$ cat src/rtl/cursor_pos_ctrl_pkg.sv
// cursor_pkg: shared types and constants for the mouse cursor position path.
//   coord_t   - screen coordinate (sprite origin)
//   delta_t   - signed PS/2 movement field
//   acc_t     - signed delta accumulator at the default width
//   cur_st_t  - per-frame update sequencer states
//   clamp_coord - limits a signed position to [0, hi]
package cursor_pkg;

    localparam int CUR_ACC_W = 12;
    localparam int SCR_H_MAX = 640;
    localparam int SCR_V_MAX = 480;

    typedef logic [10:0]                  coord_t;
    typedef logic signed [8:0]            delta_t;
    typedef logic signed [CUR_ACC_W-1:0]  acc_t;

    typedef enum logic [1:0] {
        IDLE   = 2'd0,
        CALC   = 2'd1,
        COMMIT = 2'd2
    } cur_st_t;

    function automatic coord_t clamp_coord(input int v, input int hi);
        if (v < 0)
            return '0;
        if (v > hi)
            return coord_t'(hi);
        return coord_t'(v);
    endfunction

endpackage

$ cat src/rtl/cursor_pos_ctrl_sat_accum.sv
// sat_accum: one saturating signed delta accumulator with a snapshot register.
//   clk, reset - clock, asynchronous active-high reset
//   add_en     - add delta this cycle
//   delta      - signed delta, already sign-extended to ACC_W
//   snap_clr   - copy acc into snap and restart acc from zero
//   acc        - running accumulator (saturates at +/-(2^(ACC_W-1)-1))
//   snap       - value captured at the last snap_clr
module sat_accum
    import cursor_pkg::*;
#(
    parameter int ACC_W = CUR_ACC_W
) (
    input  logic             clk,
    input  logic             reset,
    input  logic             add_en,
    input  logic [ACC_W-1:0] delta,
    input  logic             snap_clr,
    output logic [ACC_W-1:0] acc,
    output logic [ACC_W-1:0] snap
);

    localparam int SAT_MAX = (1 << (ACC_W - 1)) - 1;

    logic [ACC_W-1:0]        acc_q, acc_d;
    logic [ACC_W-1:0]        snap_q, snap_d;
    logic signed [ACC_W:0]   base;
    logic signed [ACC_W:0]   addend;
    logic signed [ACC_W:0]   sum;

    // On snap_clr the snapshot takes the pre-add value and a coincident
    // delta lands in the cleared accumulator, so nothing is lost.
    always_comb begin
        base   = snap_clr ? '0 : {acc_q[ACC_W-1], acc_q};
        addend = add_en ? {delta[ACC_W-1], delta} : '0;
        sum    = base + addend;
        if (int'(sum) > SAT_MAX)
            acc_d = {1'b0, {(ACC_W-1){1'b1}}};
        else if (int'(sum) < -SAT_MAX)
            acc_d = {1'b1, {(ACC_W-2){1'b0}}, 1'b1};
        else
            acc_d = sum[ACC_W-1:0];
        snap_d = snap_clr ? acc_q : snap_q;
    end

    always_ff @(posedge clk or posedge reset) begin
        if (reset) begin
            acc_q  <= '0;
            snap_q <= '0;
        end else begin
            acc_q  <= acc_d;
            snap_q <= snap_d;
        end
    end

    assign acc  = acc_q;
    assign snap = snap_q;

endmodule

$ cat src/rtl/cursor_pos_ctrl.sv
// cursor_pos_ctrl: turns PS/2 mouse packets into the cursor sprite origin.
// Deltas accumulate between frames and are applied once per frame, starting
// at frame_start, so the origin never moves mid-scan.
//   clk, reset         - clock, asynchronous active-high reset
//   mouse_valid        - packet strobe; dx, dy, ovf_x, ovf_y, btn valid
//   dx, dy             - signed movement (dy positive = up)
//   ovf_x, ovf_y       - packet overflow flags; flagged axis is discarded
//   btn                - {mid, right, left}
//   frame_start        - start-of-vblank strobe
//   x0, y0             - sprite origin, clamped to the visible area
//   btn_q              - registered button state
//   click              - one-cycle pulse on left-button press
//   pos_upd            - one-cycle pulse in the cycle x0/y0 take new values
module cursor_pos_ctrl
    import cursor_pkg::*;
#(
    parameter int H_MAX  = SCR_H_MAX,
    parameter int V_MAX  = SCR_V_MAX,
    parameter int X_INIT = 320,
    parameter int Y_INIT = 240,
    parameter int ACC_W  = CUR_ACC_W
) (
    input  logic        clk,
    input  logic        reset,
    input  logic        mouse_valid,
    input  logic [8:0]  dx,
    input  logic [8:0]  dy,
    input  logic        ovf_x,
    input  logic        ovf_y,
    input  logic [2:0]  btn,
    input  logic        frame_start,
    output logic [10:0] x0,
    output logic [10:0] y0,
    output logic [2:0]  btn_q,
    output logic        click,
    output logic        pos_upd
);

    cur_st_t                state_q, state_d;
    coord_t                 x0_q, x0_d, y0_q, y0_d;
    logic signed [ACC_W:0]  sum_x_q, sum_x_d, sum_y_q, sum_y_d;
    logic [2:0]             btn_d;
    logic                   click_q, click_d;
    logic                   pos_upd_q, pos_upd_d;

    delta_t                 dx_s, dy_s;
    logic [ACC_W-1:0]       dx_ext, dy_neg;
    logic [ACC_W-1:0]       acc_x, acc_y, snap_x, snap_y;
    logic                   snap_clr;

    // Screen Y grows downward, so the Y accumulator is fed -dy.
    always_comb begin
        dx_s   = dx;
        dy_s   = dy;
        dx_ext = {{(ACC_W-9){dx_s[8]}}, dx_s};
        dy_neg = -{{(ACC_W-9){dy_s[8]}}, dy_s};
    end

    assign snap_clr = (state_q == IDLE) && frame_start;

    sat_accum #(.ACC_W(ACC_W)) u_acc_x (
        .clk      (clk),
        .reset    (reset),
        .add_en   (mouse_valid && !ovf_x),
        .delta    (dx_ext),
        .snap_clr (snap_clr),
        .acc      (acc_x),
        .snap     (snap_x)
    );

    sat_accum #(.ACC_W(ACC_W)) u_acc_y (
        .clk      (clk),
        .reset    (reset),
        .add_en   (mouse_valid && !ovf_y),
        .delta    (dy_neg),
        .snap_clr (snap_clr),
        .acc      (acc_y),
        .snap     (snap_y)
    );

    always_comb begin
        state_d   = state_q;
        x0_d      = x0_q;
        y0_d      = y0_q;
        sum_x_d   = sum_x_q;
        sum_y_d   = sum_y_q;
        pos_upd_d = 1'b0;
        case (state_q)
            IDLE: begin
                if (frame_start)
                    state_d = CALC;
            end
            CALC: begin
                // Origin is zero-extended, snapshot sign-extended, one spare bit.
                sum_x_d = $signed({{(ACC_W-10){1'b0}}, x0_q}) + $signed({snap_x[ACC_W-1], snap_x});
                sum_y_d = $signed({{(ACC_W-10){1'b0}}, y0_q}) + $signed({snap_y[ACC_W-1], snap_y});
                state_d = COMMIT;
            end
            COMMIT: begin
                x0_d      = clamp_coord(int'(sum_x_q), H_MAX - 1);
                y0_d      = clamp_coord(int'(sum_y_q), V_MAX - 1);
                pos_upd_d = 1'b1;
                state_d   = IDLE;
            end
            default: state_d = IDLE;
        endcase
    end

    always_comb begin
        btn_d   = mouse_valid ? btn : btn_q;
        click_d = mouse_valid && btn[0] && !btn_q[0];
    end

    always_ff @(posedge clk or posedge reset) begin
        if (reset) begin
            state_q   <= IDLE;
            x0_q      <= coord_t'(X_INIT);
            y0_q      <= coord_t'(Y_INIT);
            sum_x_q   <= '0;
            sum_y_q   <= '0;
            btn_q     <= '0;
            click_q   <= 1'b0;
            pos_upd_q <= 1'b0;
        end else begin
            state_q   <= state_d;
            x0_q      <= x0_d;
            y0_q      <= y0_d;
            sum_x_q   <= sum_x_d;
            sum_y_q   <= sum_y_d;
            btn_q     <= btn_d;
            click_q   <= click_d;
            pos_upd_q <= pos_upd_d;
        end
    end

    assign x0      = x0_q;
    assign y0      = y0_q;
    assign click   = click_q;
    assign pos_upd = pos_upd_q;

endmodule

$ cat config.mk
export PLATFORM = ihp-sg13g2
export DESIGN_NAME = cursor_pos_ctrl
export DESIGN_NICKNAME = d
export VERILOG_FILES = /design/src/rtl/cursor_pos_ctrl_pkg.sv /design/src/rtl/cursor_pos_ctrl_sat_accum.sv /design/src/rtl/cursor_pos_ctrl.sv
export SDC_FILE = /design/constraint.sdc
export NUM_CORES = 1
export LEC_CHECK = 0
export BUFFER_PORTS_ARGS = -buffer_cell sg13g2_buf_2
export CAP_MARGIN = 10
export CORE_MARGIN = 20
export CORE_UTILIZATION = 55
export CTS_BUF_LIST = sg13g2_buf_2 sg13g2_buf_4 sg13g2_buf_8
export DETAILED_ROUTE_END_ITERATION = 6
export GPL_ROUTABILITY_DRIVEN = 0
export GPL_TIMING_DRIVEN = 0
export PLACE_DENSITY = 0.75
export SKIP_LAST_GASP = 1
export SYNTH_ARGS = -nofsm -noshare
export SYNTH_HDL_FRONTEND = slang
export SYNTH_SLANG_ARGS = --single-unit
$ cat constraint.sdc
create_clock -name clk -period 3.3 [get_ports clk]
set_input_delay 0.165 -clock clk [delete_from_list [all_inputs] [get_ports clk]]
set_output_delay 0.165 -clock clk [all_outputs]
set_load 0.005 [all_outputs]
==> results.md, run 1 <==
- Post-Synthesis Cells: 982
- Post-synth top area share: 0.361
- Final net count: 1132
- Root Driver: buf_8
- Post-route minimum period: 2630 ps
- Wirelength per Cell: 24.5 um
- Fin. Hold Viols: 0
- Worst EP arrival: 2740 ps
- Largest net degree at the start of global routing: 17
- Violation count after the first detailed-route iteration: 442
- CP Cell Sequence: nor2_2 -> nand2_1 -> buf_2 -> buf_1 -> inv_1 -> buf_1 -> buf_4 -> buf_1 -> buf_4 -> buf_1 -> buf_1 -> buf_1 -> nand2_1 -> o21ai_1
- Comb pwr share: 0.364
- Failing checks: max-fanout violations
- Post-Place Cell Area: 14400 um^2
- Top Usage Layer GRT: Metal2
- CP Launch Type: flop
- Die ar.: 38900 um^2
- Clock Tree Buf Depth: 2
- Crit Path Max Fanout: 8
- Post-Syn Area per Cell: 13.8 um^2
- CTS Sinks: 100
- GRT Util Overall: 0.0950
- Switch share: 0.313
- Hold path start: btn[0]
- Mapped cell area: 13600 um^2
- PortBufs: 42
- GR Layer Usage Metal4: 0.000685
- Clock transition at path regs: 40 ps
- Initial antenna violation count: 0
- Clock Latency Late Sink: 240 ps
- FF-to-FF End: u_acc_y.snap[8]$_DFFE_PP0P_
- Global-route wire length before repair: 43.8 mm
- Status: finished with violations
- CP Buf/Inv Count: 10
- Routed vias/inst: 6.38
- Worst hold path type: input pin to flop
- WP data required: 3410 ps
- Antenna cells: 0
- Setup_tns: 0 ps
- Total setup buffers inserted after CTS: 0
- VDD IR max: 6300 uV
- Register area share after synthesis: 0.361
- Max-fanout violation count: 1
- Worst-Margin Slew: 441 ps
- Top cell family by delay on the critical path: buffers and inverters
- CP startpoint: state_q[0]$_DFFE_PP0P_
- Worst reg-to-reg path cell count: 14
- Fin crit share: 0.798
- Num CTS Buffers: 17
- Crit-path most repeated cell: buf_1
- R2R Path Start: state_q[0]$_DFFE_PP0P_
- Routed Antenna Nets: 0
- Tap Cells: 0
- I/O pins: 54
- Net switching power: 1.60 mW
- Metal3 usage: 0.153
- Metal2 Routed Length: 13.7 mm
- GR Overflow Total: 0
- Setup CP Type: flop to flop
- Worst Hold Depth: 3
- Slowest-stage cell, CP: buf_1
- Yosys cell types: 41
- Power per Cell Area: 344 nW/um^2
- Top cell type by total area after synthesis: dfrbpq_1
- H-tree level count: 4
- Fmax achieved: 380 MHz
- Seq cells post-synth: 100
- Cell Rows: 40
- Ratio of cells with drive above 1 in the final layout: 0.0996
- Commonest cells after routing, fill and taps aside: o21ai_1 (126), buf_1 (116), nand2_1 (113)
- Leak: 628 nW
- Vias: 7116
- Commonest non-fill, non-tap cell in the layout: o21ai_1
- Grt Metal2 use: 0.236
- Slew Limit Fails: 0
- Part of the power in the clock network: 0.138
- Die Ht: 197 um
- RSZ-0062 raised after global routing: false
- Core Region: 23700 um^2
- Vias in the first global route: 6929
- Design Area, Final: 14900 um^2
- CTS Hold Buffers Added: 0
- Area Overhead vs Synth: 9.55%
- DRC: 0
- Initial Util: 0.572
- Slew margin rel.: 0.824
- CTS tree: built
- Dpl hpwl: 21.6 mm
- Reg2Reg Setup Slack: 670 ps
- Reg power frac: 0.498
- Hold EP: click$_DFF_PP0_
- Max incr delay on CP: 260 ps
- P_int: 3.51 mW
- Ys Warns: 1
- Cts repair resizes: 0
- Layout Skew: 6.01 ps
- Die width: 197 um
- Final WL: 27.3 mm
- DR pass1 iterations: 4
- Routed length on Metal3: 12.4 mm
- Final Util: 0.627
- Fill cell count: 1267
- Ranking of synthesized cells by area: dfrbpq_1 (36%), o21ai_1 (8.4%), xnor2_1 (6.2%)
- CP Capture Type: flop
- Metal4 WL: 1.19 mm
- Final setup vio count: 0
- Max-cap viol count: 0
-- power groups by stage --
stage                     sequential, mW  combinational [mW]  clock, mW
final                               2.55                1.86      0.707
after global routing                2.59                2.07      0.763
after floorplan                     2.50                1.41          0
after CTS                           2.55                1.85      0.720
after detailed placement            2.57                1.84          0
after global placement              2.56                1.76          0
-- cells by family after synthesis --
| logic type | Yosys count | share of synthesized area |
|---|---|---|
| other | 1 | 0.000534 |
| DFF | 100 | 0.361 |
| buffers and inverters | 137 | 0.0835 |
| and+or+nand+nor | 400 | 0.262 |
| muxes | 17 | 0.0227 |
| xor gates and xnor gates | 77 | 0.0823 |
| AOI/OAI and AO/OA | 250 | 0.188 |
-- worst max-delay path by stage --
stage | endpoint | slack (ps) | cells past startpoint
after floorplan | btn_q[0]$_DFFE_PP0P_ | 1210 | 1
after global placement | x0[7]$_DFFE_PP0P_ | 430 | 2
after detailed placement | u_acc_x.snap[4]$_DFFE_PP0P_ | 700 | 14
after CTS | u_acc_y.snap[8]$_DFFE_PP0P_ | 660 | 14
after global routing | u_acc_y.snap[8]$_DFFE_PP0P_ | 430 | 14
final | u_acc_y.snap[8]$_DFFE_PP0P_ | 670 | 14
-- per-layer routing --
layer	up-vias	share of wire
Metal5	-	0
Metal4	0	0.044
Metal3	208	0.45
Metal2	3197	0.50
Metal1	3711	-
-- worst min-delay path, cell delays in order --
cell and delay, ps:
buf_2 60, nand2_1 40, nor2_1 30
-- synth_stat cells --
| library cell | n |
|---|---|
| a21o_1 | 26 |
| a21oi_1 | 49 |
| a21oi_2 | 2 |
| a221oi_1 | 28 |
| a22oi_1 | 19 |
| and2_1 | 21 |
| and3_1 | 8 |
| and4_1 | 2 |
| buf_1 | 56 |
| buf_16 | 1 |
| buf_2 | 10 |
| buf_4 | 12 |
| buf_8 | 5 |
| dfrbpq_1 | 100 |
| inv_1 | 49 |
| inv_2 | 3 |
| inv_4 | 1 |
| mux2_1 | 17 |
| nand2_1 | 113 |
| nand2_2 | 3 |
| nand2b_1 | 18 |
| nand3_1 | 25 |
| nand3b_1 | 6 |
| nand4_1 | 14 |
| nor2_1 | 80 |
| nor2_2 | 3 |
| nor2b_1 | 18 |
| nor2b_2 | 2 |
| nor3_1 | 38 |
| nor3_2 | 6 |
| nor4_1 | 10 |
| nor4_2 | 2 |
| o21ai_1 | 126 |
| or2_1 | 10 |
| or2_2 | 1 |
| or3_1 | 13 |
| or4_1 | 6 |
| or4_2 | 1 |
| tielo | 1 |
| xnor2_1 | 58 |
| xor2_1 | 19 |
-- state kept, by name (all words and copies together), names as in the netlist --
register and cells:
click 1, u_acc_x.snap 12, u_acc_y.acc 12, btn_q 3, pos_upd 1, u_acc_x.acc 12, sum_y_q 13, x0 10
y0 9, sum_x_q 13, state_q 2, u_acc_y.snap 12
-- area by class of cell --
cell class	count	area [um^2]	share of cell area
multi-input cells	744	7550	0.507
flip-flops and latches	100	4900	0.329
plain buffers	84	835	0.0561
repair buffers	102	816	0.0549
clock buffers	17	401	0.0269
inverters	53	299	0.0201
clock inverters	12	65.3	0.00439
tie cells	3	21.8	0.00146
-- metrics by stage --
step | cells | hold WS, ps | worst slack, ps | power, mW
after floorplan | 984 | 252 | 1210 | 3.91
after global placement | 1026 | 262 | 426 | 4.32
after detailed placement | 1086 | 260 | 697 | 4.41
after CTS | 1115 | 77.7 | 658 | 5.12
after global routing | 1115 | 78.8 | 427 | 5.42
final | 1115 | 89.2 | 668 | 5.11
No activity file was read; power rests on OpenSTA's default activity.
==> run 2: changes to the inputs <==
--- a/config.mk
+++ b/config.mk
@@ -13,7 +13,7 @@
 export DETAILED_ROUTE_END_ITERATION = 6
 export GPL_ROUTABILITY_DRIVEN = 0
 export GPL_TIMING_DRIVEN = 0
-export PLACE_DENSITY = 0.75
+export PLACE_DENSITY = 0.78
 export SKIP_LAST_GASP = 1
 export SYNTH_ARGS = -nofsm -noshare
 export SYNTH_HDL_FRONTEND = slang
==> constraint.sdc (replaced) <==
create_clock -name clk -period 2.2 [get_ports clk]
set_input_delay 0.11 -clock clk [delete_from_list [all_inputs] [get_ports clk]]
set_output_delay 0.11 -clock clk [all_outputs]
set_load 0.005 [all_outputs]
==> run 2 against run 1 <==
Effect of this change:
- the flow still finishes with violations (max-fanout violations)
- via count grew 1.7%
- clock skew rose by 2.7 ps
- worst setup slack got worse by 570 ps
- clock power grew 53%
- sequential share of layout area is 0.48 points lower
- count of clock-buffer cells in the layout is the same
- critical path depth grew 2
- die area unchanged
- fmax grew 25%
- final area up 1.5%
- wire length grew 2.3%
==> results.md, run 2 (synthesized netlist as in run 1, its figures left out) <==
- Routed vias/inst: 6.38 (about the same)
- Dpl hpwl: 21.5 mm (-0.25%)
- Fmax achieved: 475 MHz (+25%)
- Slew margin rel.: 0.833 (+0.00845)
- VDD IR max: 17000 uV (+170%)
- Status: finished with violations
- Largest net degree at the start of global routing: 17 (unchanged)
- Commonest cells after routing, fill and taps aside: o21ai_1 (126), buf_1 (118), nand2_1 (111)
- DR pass1 iterations: 4 (unchanged)
- Net switching power: 2.45 mW (+53%)
- Post-route minimum period: 2110 ps (-527 ps)
- Antenna cells: 0 (unchanged)
- Clock transition at path regs: 40 ps (about the same)
- Inst Count DP: 1086 (unchanged)
- CP Capture Type: flop
- Global-route wire length before repair: 44.1 mm (+0.69%)
- Initial Util: 0.572 (unchanged)
- Leak: 615 nW (-2.2%)
- Worst EP arrival: 2230 ps (-510 ps)
- Metal4 WL: 1.67 mm (+40%)
- Post-Layout Cell Count: 1134 (+1.7%)
- Switch share: 0.316 (+0.00344)
- Root Driver: buf_8
- H-tree level count: 4 (unchanged)
- Largest regs: sum_x_q: 13 flops, sum_y_q: 13 flops
- Die ar.: 38900 um^2 (unchanged)
- GRT Util Overall: 0.0954 (+0.000375)
- Fill cell count: 1265 (-0.16%)
- Clock Tree Buf Depth: 2 (unchanged)
- Max-cap viol count: 0 (unchanged)
- PortBufs: 42 (unchanged)
- Layout Skew: 8.67 ps (+2.67 ps)
- Final net count: 1151 (+1.7%)
- Slew Limit Fails: 0 (unchanged)
- WP data required: 2320 ps (-1090 ps)
- Max-fanout violation count: 1 (unchanged)
- Final setup margin: 94.4 ps (-573 ps)
- Final setup vio count: 0 (unchanged)
- Core Region: 23700 um^2 (unchanged)
- Final WL: 27.9 mm (+2.3%)
- Metal2 Routed Length: 13.6 mm (-0.40%)
- Initial antenna violation count: 0 (unchanged)
- Setup CP Type: flop to flop
- Comb pwr share: 0.366 (+0.002)
- Vias: 7240 (+1.7%)
- CP Launch Type: flop
- Routed length on Metal3: 12.6 mm (+1.3%)
- Reg power frac: 0.494 (-0.004)
- Crit Path Max Fanout: 8 (unchanged)
- Clock Latency Late Sink: 240 ps (about the same)
- DRC: 0 (unchanged)
- Tap Cells: 0 (unchanged)
- Failing checks: max-fanout violations
- Num CTS Buffers: 17 (unchanged)
- CTS tree: built
- Area Overhead vs Synth: 11.2%
- Die Ht: 197 um (unchanged)
- Cell Rows: 40 (unchanged)
- Worst hold path type: input pin to flop
- Wirelength per Cell: 24.6 um (+0.55%)
- Ratio of cells with drive above 1 in the final layout: 0.116 (+0.0169)
- Worst-Margin Slew: 420 ps (-21.2 ps)
- GR Overflow Total: 0 (unchanged)
- I/O pins: 54 (unchanged)
- Routed Antenna Nets: 0 (unchanged)
- Die width: 197 um (unchanged)
- Violation count after the first detailed-route iteration: 396 (-10%)
- CTS Sinks: 100 (unchanged)
- Setup WS pre-CTS: -374 ps (-1070 ps)
- Commonest non-fill, non-tap cell in the layout: o21ai_1
- Setup_tns: 0 ps (unchanged)
- Fin. Hold Viols: 0 (unchanged)
- P_int: 5.29 mW (+51%)
- Vias in the first global route: 6999 (+1.0%)
- Power per Cell Area: 513 nW/um^2 (+49%)
- Part of the power in the clock network: 0.140 (+0.002)
- Fin crit share: 0.957 (+0.159)
==> run 2: cell types whose count changed in the layout (fill, tap and decap cells not counted), sizes merged <==
cell and change:
buf +19
==> run 2: metal layers <==
layer,vias up,share of wire,track usage
Metal1,3731,-,-
Metal2,3250,0.49,0.231
Metal3,255,0.45,0.155
Metal4,4,0.060,0.00399
Metal5,-,0.00089,0
==> run 2: final cells by class <==
| cell class | instances | area (um^2) | area share |
|---|---|---|---|
| Buffer | 84 | 836 | 0.0554 |
| Multi-Input combinational cell | 744 | 7570 | 0.501 |
| Tie cell | 3 | 21.8 | 0.00144 |
| Sequential cell | 100 | 4900 | 0.324 |
| Timing Repair Buffer | 121 | 1010 | 0.0671 |
| Clock buffer | 17 | 401 | 0.0265 |
| Inverter | 53 | 299 | 0.0198 |
| Clock inverter | 12 | 65.3 | 0.00432 |
==> run 2: path summary, 6_finish.rpt <==
| path | cells past startpoint | from | endpoint | slack [ps] |
|---|---|---|---|---|
| max reg2reg | 16 | state_q[0]$_DFFE_PP0P_ | u_acc_x.acc[0]$_DFF_PP0_ | 90 |
| max in group asynchronous | 6 | reset | u_acc_x.snap[10]$_DFFE_PP0P_ | 1280 |
| min in group asynchronous | 3 | reset | u_acc_y.acc[11]$_DFF_PP0_ | 260 |
| min | 3 | btn[0] | click$_DFF_PP0_ | 30 |
| max | 16 | state_q[0]$_DFFE_PP0P_ | u_acc_x.acc[0]$_DFF_PP0_ | 90 |
| min reg2reg | 1 | btn_q[0]$_DFFE_PP0P_ | click$_DFF_PP0_ | 270 |
==> run 2: stage by stage <==
step                area (um^2)  utilization  hold WS, ps  total power [mW]
detailed placement        14400        0.607          254              6.62
finish                    15100        0.636         35.0              7.74
global placement          14000        0.589          257              6.48
floorplan                 13600            -          205              5.86
CTS                       14900        0.629         15.2              7.73
global route              15100        0.636         21.4              8.22
==> run 2: repair_timing <==
action,in CTS,in global routing
pin swaps,2,11
endpoints found under the setup margin,39,29
hold buffers,0,0
resized for setup,10,11
setup buffers,2,17
gates cloned,0,0
==> run 2: worst max-delay path, stage by stage, from the launching register on <==
cell and delay [ps]:
dfrbpq_1 210, or2_1 140, buf_8 90, o21ai_1 100
buf_4 140, o21ai_1 60, buf_4 100, a221oi_1 150
buf_2 120, nor2b_2 50, a21oi_1 90, buf_4 110
buf_4 120, xnor2_1 70, a221oi_1 190, nor4_2 80
or4_1 180
==> run 2: power by group through the flow <==
stage               registers [mW]  clock network, mW  logic, mW
detailed placement            3.86                  0       2.77
finish                        3.83               1.08       2.83
CTS                           3.83               1.11       2.79
global route                  3.90               1.17       3.16
global placement              3.85                  0       2.63
floorplan                     3.75                  0       2.11
